## src/rtl/expr_sig_pkg.sv

```systemverilog
// Shared types and constants for the expression-signature collector.
package expr_sig_pkg;

    localparam int SAMPLE_W = 90;
    localparam int SIG_W    = 32;
    localparam int CNT_W    = 16;

    localparam logic [SIG_W-1:0] DEF_POLY = 32'h04C11DB7;
    localparam logic [SIG_W-1:0] DEF_SEED = 32'hFFFFFFFF;

    typedef enum logic [1:0] {
        ST_IDLE    = 2'd0,
        ST_COLLECT = 2'd1,
        ST_DONE    = 2'd2
    } state_t;

endpackage

```

## src/rtl/expr_sig_misr_step.sv

```systemverilog
// One MISR step: shift/feedback the current signature and xor in the folded sample.
module expr_sig_misr_step
    import expr_sig_pkg::*;
#(
    parameter logic [SIG_W-1:0] POLY = DEF_POLY
) (
    input  logic [SIG_W-1:0]    sig_in,
    input  logic [SAMPLE_W-1:0] y_in,
    output logic [SIG_W-1:0]    sig_out
);

    logic [SIG_W-1:0] fold;
    logic [SIG_W-1:0] feedback;

    // Compress the 90-bit sample to 32 bits; the top 26 bits are zero-extended.
    assign fold     = y_in[31:0] ^ y_in[63:32] ^ {6'b0, y_in[89:64]};
    // Galois-style feedback: the bit shifted out selects the polynomial.
    assign feedback = sig_in[SIG_W-1] ? POLY : '0;
    assign sig_out  = {sig_in[SIG_W-2:0], 1'b0} ^ feedback ^ fold;

endmodule

```

## src/rtl/expr_sig_collector.sv

```systemverilog
// Collects NUM_SAMPLES expression results into a MISR signature and compares
// the result against a golden value.
module expr_sig_collector
    import expr_sig_pkg::*;
#(
    parameter int unsigned      NUM_SAMPLES = 256,
    parameter logic [SIG_W-1:0] POLY        = DEF_POLY,
    parameter logic [SIG_W-1:0] SEED        = DEF_SEED
) (
    input  logic                clk,
    input  logic                rst_n,
    input  logic                start,
    input  logic                in_valid,
    input  logic [SAMPLE_W-1:0] in_y,
    output logic                in_ready,
    input  logic [SIG_W-1:0]    exp_sig,
    output logic [SIG_W-1:0]    sig,
    output logic [CNT_W-1:0]    sample_cnt,
    output logic                done,
    output logic                match,
    output logic                overrun
);

    // Count value held just before the final accept of a run.
    localparam logic [CNT_W-1:0] LAST_CNT = CNT_W'(NUM_SAMPLES - 1);

    state_t           state;
    state_t           state_next;
    logic [SIG_W-1:0] sig_step;
    logic             accept;
    logic             last_accept;

    expr_sig_misr_step #(
        .POLY (POLY)
    ) u_misr_step (
        .sig_in  (sig),
        .y_in    (in_y),
        .sig_out (sig_step)
    );

    assign in_ready    = (state == ST_COLLECT);
    // A start in the same cycle wins: the sample offered alongside it is dropped.
    assign accept      = in_valid && in_ready && !start;
    assign last_accept = accept && (sample_cnt == LAST_CNT);
    assign done        = (state == ST_DONE);
    assign match       = done && (sig == exp_sig);

    // State register.
    // NOTE: sequential blocks use non-blocking assignments so every register
    // samples values from before the edge, independent of block ordering.
    always_ff @(posedge clk or negedge rst_n) begin
        if (!rst_n) begin
            state <= ST_IDLE;
        end else begin
            state <= state_next;
        end
    end

    // Next-state logic: start restarts from any state, the final accept ends the run.
    // NOTE: the default assignment first guarantees no latch on any path.
    always_comb begin
        state_next = state;
        if (start) begin
            state_next = ST_COLLECT;
        end else begin
            case (state)
                ST_COLLECT: if (last_accept) state_next = ST_DONE;
                default:    state_next = state;
            endcase
        end
    end

    // Signature, sample counter and sticky overrun flag.
    always_ff @(posedge clk or negedge rst_n) begin
        if (!rst_n) begin
            sig        <= SEED;
            sample_cnt <= '0;
            overrun    <= 1'b0;
        end else if (start) begin
            sig        <= SEED;
            sample_cnt <= '0;
            overrun    <= 1'b0;
        end else begin
            if (accept) begin
                sig        <= sig_step;
                sample_cnt <= sample_cnt + 1'b1;
            end
            if (in_valid && !in_ready) begin
                overrun <= 1'b1;
            end
        end
    end

endmodule

```

## config.mk

```make
export PLATFORM = asap7
export DESIGN_NAME = expr_sig_collector
export DESIGN_NICKNAME = d
export VERILOG_FILES = /design/src/rtl/expr_sig_pkg.sv /design/src/rtl/expr_sig_misr_step.sv /design/src/rtl/expr_sig_collector.sv
export SDC_FILE = /design/constraint.sdc
export NUM_CORES = 1
export LEC_CHECK = 0
export ABC_AREA = 1
export BUFFER_PORTS_ARGS = -buffer_cell BUFx2_ASAP7_75t_R
export CORE_ASPECT_RATIO = 0.8
export CORE_UTILIZATION = 46
export CORNER = TC
export CTS_CLUSTER_DIAMETER = 30
export DETAILED_ROUTE_END_ITERATION = 16
export MAX_ROUTING_LAYER = M5
export PLACE_DENSITY = 0.78
export SKIP_LAST_GASP = 1
export SLEW_MARGIN = 20
export SYNTH_ARGS = -nofsm -noshare
export SYNTH_HDL_FRONTEND = slang
export SYNTH_SLANG_ARGS = --single-unit
```

## constraint.sdc

```tcl
# times in ps, capacitances in fF
create_clock -name clk -period 245 [get_ports clk]
set_input_delay 12.25 -clock clk [delete_from_list [all_inputs] [get_ports clk]]
set_output_delay 12.25 -clock clk [all_outputs]
set_load 1 [all_outputs]
```

; After elaboration in Yosys (flattened, before gate mapping)
; Index checks and enable logic that the tools add are counted.
[totals]
ff_bits = 51
in_bits = 126
output_inout_bits = 52
wordCells = 35
[classes]
n_addsub = 1
n_eq_ne = 4
muxes = 10
bitwise_logic = 4
reduce_logical = 12
[op_table]
columns = operator, n
row1 = bitwise XOR 32 bit, 3
row2 = two-way mux 32 bit, 2
row3 = equality test 32 bit, 1
row4 = two-way mux 16 bit, 2
row5 = bitwise XOR 32 x 26 -> 32 bit, 1
row6 = two-way mux 27 bit, 1
row7 = "adder 16 x 1 -> 16 bit, second input constant", 1
row8 = "equality test 16 x 8 -> 1 bit, second input constant", 1
row9 = nonzero test 2 bit, 4
row10 = two-way mux 2 bit, 3
row11 = logical AND 1 bit, 5
row12 = "equality test 2 x 1 -> 1 bit, second input constant", 1
row13 = "equality test 2 bit, second input constant", 1
row14 = zero test 1 bit, 2
row15 = two-way mux 1 bit, 2
row16 = AND reduction 2 bit, 1

; Logic depth before layout (Yosys ltp)
; Gate-level depths: netlist of run 1.
[depth]
ltp_word = 7
ltp_mapped = 7
ltp_nobuf = 7

; Cells and area by module
; A second synthesis of run 1 with hierarchy kept.
[hier_totals]
cells_unflattened = 547
hier_area_um2 = 71.092
[by_module_without_submodules]
columns = mod, instances, cells_each, area_per_inst_um2, seq_area_each_um2
row1 = expr_sig_collector, 1, 346, 45.737, 19.333
row2 = expr_sig_misr_step, 1, 201, 25.355, 0.000

; Worst setup path before layout of run 1
; OpenSTA, ideal clock, no wires.
[synth_path]
path_kind = register to register
from = reg state[1]
to = reg sig[25]
setup_ps = 28.4
arrival_time_ps = 217.1
required_ps = 216.6
path_slack_ps = -0.5
stages_incl_launch_ff = 8
n_path_buf = 1
synth_period_minus_slack_ps = 245.5
cell_sequence = DFFASRHQNx1 -> INVx3 -> NOR2x2 -> NAND2x2 -> NOR2x2 -> BUFx6f -> OA21x2 -> AOI22x1
[synth_between]
elab_chain_len = 4
[synth_rtl]
columns = item, line
row1 = from (decl), expr_sig_collector.sv:27  ; state_t state;
row2 = from (signal assigned), expr_sig_collector.sv:55  ; state <= state_next;
row3 = equality test 2 x 1 -> 1 bit, expr_sig_collector.sv:41  ; assign in_ready = (state == ST_COLLECT);
row4 = net in_ready, expr_sig_collector.sv:15  ; output logic in_ready,
row5 = logical AND 1 bit (2 in series), expr_sig_collector.sv:43  ; assign accept = in_valid && in_ready && !start;
row6 = nonzero test 2 bit (no source line), --
row7 = to (signal assigned), expr_sig_collector.sv:85  ; sig <= sig_step;
row8 = to (decl), expr_sig_collector.sv:17  ; output logic [SIG_W-1:0] sig,
; The timed path passes the listed nets, and every way through them passes these cells.
; A chain may end at the register's enable or synchronous reset.

; Worst setup path after layout of run 1
[layout_path]
from = reg state[1]
to = out match
[layout_between]
elab_chain_len = 2
[layout_rtl]
columns = item, line
row1 = equality test 2 bit, expr_sig_collector.sv:45  ; assign done = (state == ST_DONE);
row2 = logical AND 1 bit, expr_sig_collector.sv:46  ; assign match = done && (sig == exp_sig);
row3 = to (decl), expr_sig_collector.sv:20  ; output logic match,
; No other way between the ends.

==> results of run 1 <==
-- where the power goes --
group,switching (W),internal (W),leakage [nW],total (W)
registers,0.0000286,0.000220,9.16,0.000249
logic,0.000168,0.000245,62.8,0.000413
clock network,0.0000818,0.0000696,1.22,0.000151
total,0.000278,0.000535,73.1,0.000814
-- kinds of logic (layout without fill, tap and decap cells) --
kind of cell | Yosys count | count (layout)
buf+inv | 69 | 339
flops | 51 | 51
simple gates | 129 | 130
other cells | 1 | 51
xor+xnor | 104 | 104
compound gates | 89 | 89
-- area by class of cell --
type	instances	area [um2]	share of cell area
clock buffer	7	0.8894	0.009847
clock inverter	1	0.07290	0.0008071
tie	51	2.231	0.02470
multi-input combinational	323	40.71	0.4507
timing repair buffer	273	22.29	0.2468
inverter	58	2.581	0.02857
tap	76	2.216	0.02454
sequential	51	19.33	0.2140
-- repair_timing --
| item | in CTS | in global routing |
|---|---|---|
| pin swaps | 10 | 12 |
| cloned | 0 | 3 |
| endpoints found under the setup margin | 3 | 45 |
| hold endpoints to repair | 25 | 4 |
| setup buffers | 14 | 17 |
| hold buffers | 22 | 5 |
| gates resized for setup | 6 | 20 |
-- flip-flops by register name, summed over array words and instances (netlist names) --
| name | cells |
|---|---|
| sample_cnt | 16 |
| overrun | 1 |
| sig | 32 |
| state | 2 |
-- cells in the final DEF (no fill, tap or decap), drive strengths merged, types with 6 or more instances in the layout --
master,synthesis,layout
AOI21,6,6
AOI22,23,23
NAND3,11,11
TIEHI,1,51
DFFASRHQN,51,51
BUF,11,280
XOR2,85,85
NOR2,46,47
AO21,24,24
NAND2,45,45
XNOR2,19,19
AND2,8,8
OAI21,17,17
INV,58,59
AND3,10,10
OA21,9,9
-- worst paths after layout --
path                                from              to  slack, ps
setup / recovery                state[1]           match        -38
hold / removal                     rst_n   sample_cnt[3]          2
setup reg to reg                state[1]  sample_cnt[14]        -14
hold reg to reg            sample_cnt[6]   sample_cnt[6]         65
max in group asynchronous          rst_n         sig[26]        194
min in group clk                in_y[77]         sig[13]          2
-- worst register-to-register path: cells and delay by family (launching register included) --
family / cells / stage delay [ps]
flops: 1 / 73
buf+inv: 4 / 73
simple gates: 4 / 71
compound gates: 2 / 26
-- per-layer routing --
metal  track usage  up-vias  share of wire
M1               -     2003              -
M2          0.2393     2766           0.39
M3          0.2025      365           0.45
M4         0.02329      109          0.086
M5         0.05249        0          0.073
M6               -        0              0
M7               -        -              0
-- stage by stage --
stage,hold WS (ps),cells,TNS [ps],util
6_report,1.510,840,-204.3,0.6765
5_1_grt,0.1284,840,-489.7,0.6765
4_1_cts,0.1746,818,-178.4,0.6517
3_5_place_dp,23.88,774,-3.080,0.6212
3_3_place_gp,23.47,774,0,0.6212
2_1_floorplan,-14.42,493,-0.9751,-
==> key figures, run 1 <==
Routing
  • Routed WL per cell: 1.971 um
  • WL M2: 639 um
  • WL M4: 142 um
  • Routed WL: 1656 um
  • Vias per Instance: 6.242
  • DR vias: 5,243
  • DRC: 0
  • WL M3: 753 um
  • Pre-antenna DRT Iters: 3
  • Routed Antenna Nets: 0
  • Starting DRC count in detailed routing: 102

Logic synthesis
  • Post-synthesis sequential area ratio: 0.3072
  • Area leader, netlist: DFFASRHQNx1
  • Adder-Cell Fraction of Synth Area: 0
  • Compound-Gate Fraction of Synth Area: 0.1679
  • Main combinational cell family by area after synthesis: XOR/XNOR gates
  • Netlist cell types: 31
  • Synth Flop Type: DFFASRHQNx1
  • Count leader, synth: XOR2x2
  • Async SR Flop Fraction: 1.000
  • XOR/XNOR share of the synthesized area: 0.2650
  • Warnings, synthesis: 1
  • Post-synthesis simple-gate area fraction: 0.2032
  • Post-Synthesis Cells: 443
  • Share of the synthesized area in the top cell type: 0.3072
  • Top post-synthesis cells by count: 85 x XOR2x2, 56 x INVx1, 51 x DFFASRHQNx1, 43 x NAND2x1, 41 x NOR2x1
  • Synth top area cells: DFFASRHQNx1 31%, XOR2x2 22%, NAND2x1 6.0%
  • Syn_area_per_cell: 0.1421 um2
  • Synth Register Bits: 51
  • Synthesized cell area: 62.94 um2

STA
  • Hold Fails Final Rpt: 0
  • Rel. slew slack: 0.6665
  • Least-Margin Pin Slew: 106.7 ps
  • Slew Limit Fails: 0
  • Post-route clock skew: 3.942 ps
  • Final cycle utilization of the critical path: 1.156
  • Peak Freq: 3532 MHz
  • Tmin final: 283.2 ps
  • Worst Slack Setup Final: -38.16 ps
  • Final-report setup violation count: 32
  • RSZ-0062 raised after global routing: yes

Pwr
  • Max VDD drop: 3.223 mV
  • PwrDens: 9010 nW/um2
  • Leak Pwr: 73.14 nW
  • Design Power: 0.0008138 W

Final layout
  • Filler cell count: 696
  • Diodes inserted: 0
  • Fin nets: 889
  • Ratio of cells with drive above 1 in the final layout: 0.5497
  • Design area: 90.32 um2
  • Area growth from synthesis to layout: 43.50%

Setup path
  • Slowest stage delay, CP: 71 ps
  • CP required: 233 ps
  • Register-to-Register Path Depth: 10
  • Arrival time at the worst endpoint: 271 ps
  • WS Path Type: flop to output port
  • Crit path max fanout: 2
  • Crit end category: output port
  • CP delay by family, top: simple AND/OR/NAND/NOR gates
  • Instance count on the critical path: 9
  • CP startpoint kind: flop
  • Worst-path cell chain: INVx3 -> BUFx3 -> NAND2x2 -> NOR2x1 -> NAND2x1 -> NOR2x1 -> NAND3x1 -> NOR3x1 -> BUFx3
  • Crit-path slowest cell: DFFASRHQNx1
  • Critical path buffer and inverter count: 3

Placed design
  • # port buffers: 177
  • Cell Area, Placed: 82.95 um2
  • GP Congestion: 0.6341
  • Setup WS pre-CTS: -3.080 ps
  • Detailed placer's ending HPWL: 1302 um

Run
  • Max Cap Violations: 0

Clocking
  • TritonCTS clock tree: done
  • CTS max path bufs: 2
  • CTS buffer count: 5
  • Clock tree sinks: 51
  • Clock transition at the registers of the reported paths: 29 ps
  • H-tree depth: 2
  • CTS root buf: BUFx4
  • Worst skew pair latency: 60 ps

Die
  • Core area: 133.5 um2
  • Initial core utilization: 0.4714
  • Die Wd: 15.08 um
  • Die Span Y: 12.46 um
  • Num ports: 178
  • Std cell rows: 38
  • Die area: 187.9 um2

Global routing
  • Pin count of the biggest net entering global routing: 25
  • Vias in the first global route: 5,073
  • All-layer global routing usage: 0.1373
  • Overflow left after global routing: 0
  • First-pass GRT wire length: 2496 um

Outcome
  • Outcome: finished with violations
  • Failing checks: negative setup slack

Min path
  • Worst Hold Class: input port to asynchronous set/reset pin
Note: power is estimated with default switching activity, not from simulation.
==> inputs of run 2 (changes only) <==
--- a/config.mk
+++ b/config.mk
@@ -12,7 +12,6 @@
 export CORNER = TC
 export CTS_CLUSTER_DIAMETER = 30
 export DETAILED_ROUTE_END_ITERATION = 16
-export MAX_ROUTING_LAYER = M5
 export PLACE_DENSITY = 0.78
 export SKIP_LAST_GASP = 1
 export SLEW_MARGIN = 20
==> run 2 against run 1 <==
Against the previous run:
- clock skew shrank 0.29 ps
- global-route usage shrank 3.4 points
- sequential power is essentially flat
- critical path type unchanged
- combinational power is essentially flat
- non-clock buffer count grew 2
- die area is the same
- via count grew 1.1%
- cell area shrank 0.26%
- the flow still finishes with violations (negative setup slack)
- final cell count grew 0.12%
==> key figures, run 2 (synthesis gave the netlist of run 1 again) <==
Final layout
  • Commonest non-fill, non-tap cell in the layout: BUFx2 (unchanged)
  • Fin nets: 891 (was 889)
  • Diodes inserted: 0 (unchanged)
  • Reg with most FFs: sig (unchanged)
  • Ratio of cells with drive above 1 in the final layout: 0.5516 (was 0.5497)
  • Regs by FF count: sig x32, sample_cnt x16, state x2 (unchanged)
  • Area growth from synthesis to layout: 43.13% (was 43.50%)
  • Commonest non-fill, non-tap cells in the layout: 207 x BUFx2, 85 x XOR2x2, 55 x INVx1 (was 203 x BUFx2, 85 x XOR2x2, 56 x INVx1)
  • Max reg flops: 32 (unchanged)
  • Design area: 90.09 um2 (was 90.32 um2)
  • Final Core Density: 0.6747 (was 0.6765)

Clocking
  • TritonCTS clock tree: done (unchanged)
  • CTS root buf: BUFx4 (unchanged)
  • Clock transition at the registers of the reported paths: 29 ps (about the same)
  • CTS max path bufs: 2 (unchanged)
  • H-tree depth: 2 (unchanged)
  • CTS buffer count: 5 (unchanged)
  • Worst skew pair latency: 60 ps (about the same)
  • Clock tree sinks: 51 (unchanged)

STA
  • Slew Limit Fails: 0 (unchanged)
  • Post-route clock skew: 3.651 ps (was 3.942 ps)
  • Final-report setup violation count: 41 (was 32)
  • RSZ-0062 raised after global routing: yes (unchanged)
  • Final cycle utilization of the critical path: 1.149 (was 1.156)
  • Rel. slew slack: 0.6835 (was 0.6665)
  • Tmin final: 281.4 ps (was 283.2 ps)
  • Hold Fails Final Rpt: 0 (unchanged)
  • Peak Freq: 3553 MHz (was 3532 MHz)
  • Least-Margin Pin Slew: 101.3 ps (was 106.7 ps)
  • Worst Slack Setup Final: -36.45 ps (was -38.16 ps)

Global routing
  • M4 Use GR: 0.02748 (was 0.02329)
  • Vias in the first global route: 5,142 (was 5,073)
  • Busiest layer in global routing: M2 (unchanged)
  • M2 Track Usage GR: 0.2288 (was 0.2393)
  • First-pass GRT wire length: 2449 um (was 2496 um)
  • Pin count of the biggest net entering global routing: 25 (unchanged)
  • All-layer global routing usage: 0.1037 (was 0.1373)
  • GR M3 Demand/Resource: 0.1992 (was 0.2025)
  • Overflow left after global routing: 0 (unchanged)

Setup path
  • R2R Setup Slk: -15 ps (was -14 ps)
  • Critical path buffer and inverter count: 3 (unchanged)
  • Reg2Reg Launch Point: state[1] (unchanged)
  • Arrival time at the worst endpoint: 269 ps (was 271 ps)
  • CP startpoint kind: flop (unchanged)
  • Most frequent CP cell: NOR2x1
  • Slowest stage delay, CP: 72 ps (was 71 ps)
  • Instance count on the critical path: 9 (unchanged)
  • WS Path Type: flop to output port (unchanged)
  • Register-to-Register Path Depth: 8 (was 10)
  • Crit path max fanout: 2 (unchanged)
  • Crit-path slowest cell: DFFASRHQNx1 (unchanged)
  • CP required: 233 ps (about the same)
  • CP endpoint: match (unchanged)
  • Worst-path cell chain: INVx3 -> BUFx6f -> NAND2x2 -> NOR2x1 -> NAND2x1 -> NOR2x1 -> NAND3x1 -> NOR3x1 -> BUFx3 (was INVx3 -> BUFx3 -> NAND2x2 -> NOR2x1 -> NAND2x1 -> NOR2x1 -> NAND3x1 -> NOR3x1 -> BUFx3)
  • Crit end category: output port (unchanged)
  • CP delay by family, top: simple AND/OR/NAND/NOR gates (unchanged)
  • Crit. Startpoint: state[1] (unchanged)
  • RR Endpoint: sample_cnt[7] (was sample_cnt[14])

Pwr
  • PwrDens: 8968 nW/um2 (was 9010 nW/um2)
  • Net Sw Frac: 0.3408 (was 0.3421)
  • Leak Pwr: 72.69 nW (was 73.14 nW)
  • Max VDD drop: 3.167 mV (was 3.223 mV)
  • Gate power share: 0.512 (was 0.508)
  • Net Switching: 0.0002753 W (was 0.0002784 W)
  • Reg power frac: 0.306 (about the same)
  • Int Pwr: 0.0005326 W (was 0.0005354 W)
  • Clk pwr share: 0.182 (was 0.186)
  • Design Power: 0.0008080 W (was 0.0008138 W)

Outcome
  • Outcome: finished with violations (unchanged)
  • Failing checks: negative setup slack (unchanged)

Routing
  • Vias per Instance: 6.306 (was 6.242)
  • Routed WL per cell: 1.950 um (was 1.971 um)
  • DRC: 0 (unchanged)
  • Routed Antenna Nets: 0 (unchanged)
  • DR vias: 5,303 (was 5,243)
  • Pre-antenna DRT Iters: 2 (was 3)
  • Routed WL: 1640 um (was 1656 um)
  • Starting DRC count in detailed routing: 84 (was 102)

Placed design
  • Cell Area, Placed: 82.95 um2 (unchanged)
  • GP Congestion: 0.5624 (was 0.6341)
  • # port buffers: 177 (unchanged)
  • Detailed placer's ending HPWL: 1295 um (was 1302 um)

Die
  • Core area: 133.5 um2 (unchanged)
  • Die Span Y: 12.46 um (unchanged)
  • Std cell rows: 38 (unchanged)
  • Initial core utilization: 0.4714 (unchanged)
  • Num ports: 178 (unchanged)
  • Die Wd: 15.08 um (unchanged)
  • Die area: 187.9 um2 (unchanged)

Run
  • Max Cap Violations: 0 (unchanged)

Min path
  • Worst Hold Class: input port to asynchronous set/reset pin (unchanged)
## run 2: changes by cell type in the layout (fill, tap and decap cells not counted), sizes merged
cell	delta
BUF	+2
INV	-1
## run 2: repair_timing
| item | CTS | global route |
|---|---|---|
| hold buffers | 21 | 10 |
| setup buffers | 15 | 12 |
| endpoints found under the setup margin | 2 | 45 |
| hold endpoints to repair | 26 | 9 |
| gates resized for setup | 6 | 23 |
| pin swaps | 8 | 11 |
| gates cloned | 0 | 4 |
## run 2: tightest hold or removal path: stages
cell	delay (ps)
BUFx2	13
BUFx2	16
BUFx2	22
BUFx6f	32
## run 2: power by group through the flow
stage,registers (W),logic (W),clock network (W)
2_1_floorplan,0.000259,0.000257,0
3_3_place_gp,0.000256,0.000372,0
3_5_place_dp,0.000257,0.000375,0
4_1_cts,0.000247,0.000401,0.000148
5_1_grt,0.000249,0.000429,0.000156
6_report,0.000248,0.000414,0.000147
## run 2: stage by stage
| step | TNS (ps) | hold slack, ps | std cells | worst slack, ps |
|---|---|---|---|---|
| floorplan | -0.9751 | -14.42 | 493 | -0.4890 |
| global placement | 0 | 23.28 | 774 | 6.907 |
| detailed placement | -3.155 | 23.40 | 774 | -3.155 |
| CTS | -245.0 | 0.03579 | 817 | -37.80 |
| global route | -649.2 | -0.07076 | 841 | -48.37 |
| finish | -243.7 | 0.9905 | 841 | -36.45 |
## run 2: final cells by class
| cell class | count | area [um2] |
|---|---|---|
| fillers | 705 | 43.43 |
| well taps | 76 | 2.216 |
| multi-input cells | 323 | 40.71 |
| repair buffers | 275 | 22.12 |
| flip-flops and latches | 51 | 19.33 |
| tie cells | 51 | 2.231 |
| clock buffers | 7 | 0.8894 |
| inverters | 58 | 2.595 |
## run 2: how the worst min path moves through the flow
stage                  start             to  slack, ps  cells after the start
floorplan              rst_n         sig[0]        -14                      0
global placement       rst_n        overrun         23                      1
detailed placement     rst_n        overrun         23                      1
CTS                 in_y[85]        sig[21]       0.04                      4
global route        in_y[63]        sig[31]      -0.07                      4
finish                 rst_n  sample_cnt[3]          1                      4
## run 2: metal layers
layer / up-vias / routed length [um] / share of wire
M6: 0 / 0 / 0
M3: 418 / 734 / 0.45
M5: 2 / 126 / 0.077
M4: 112 / 185 / 0.11
M2: 2765 / 593 / 0.36
M1: 2006 / - / -
M7: - / 0 / 0
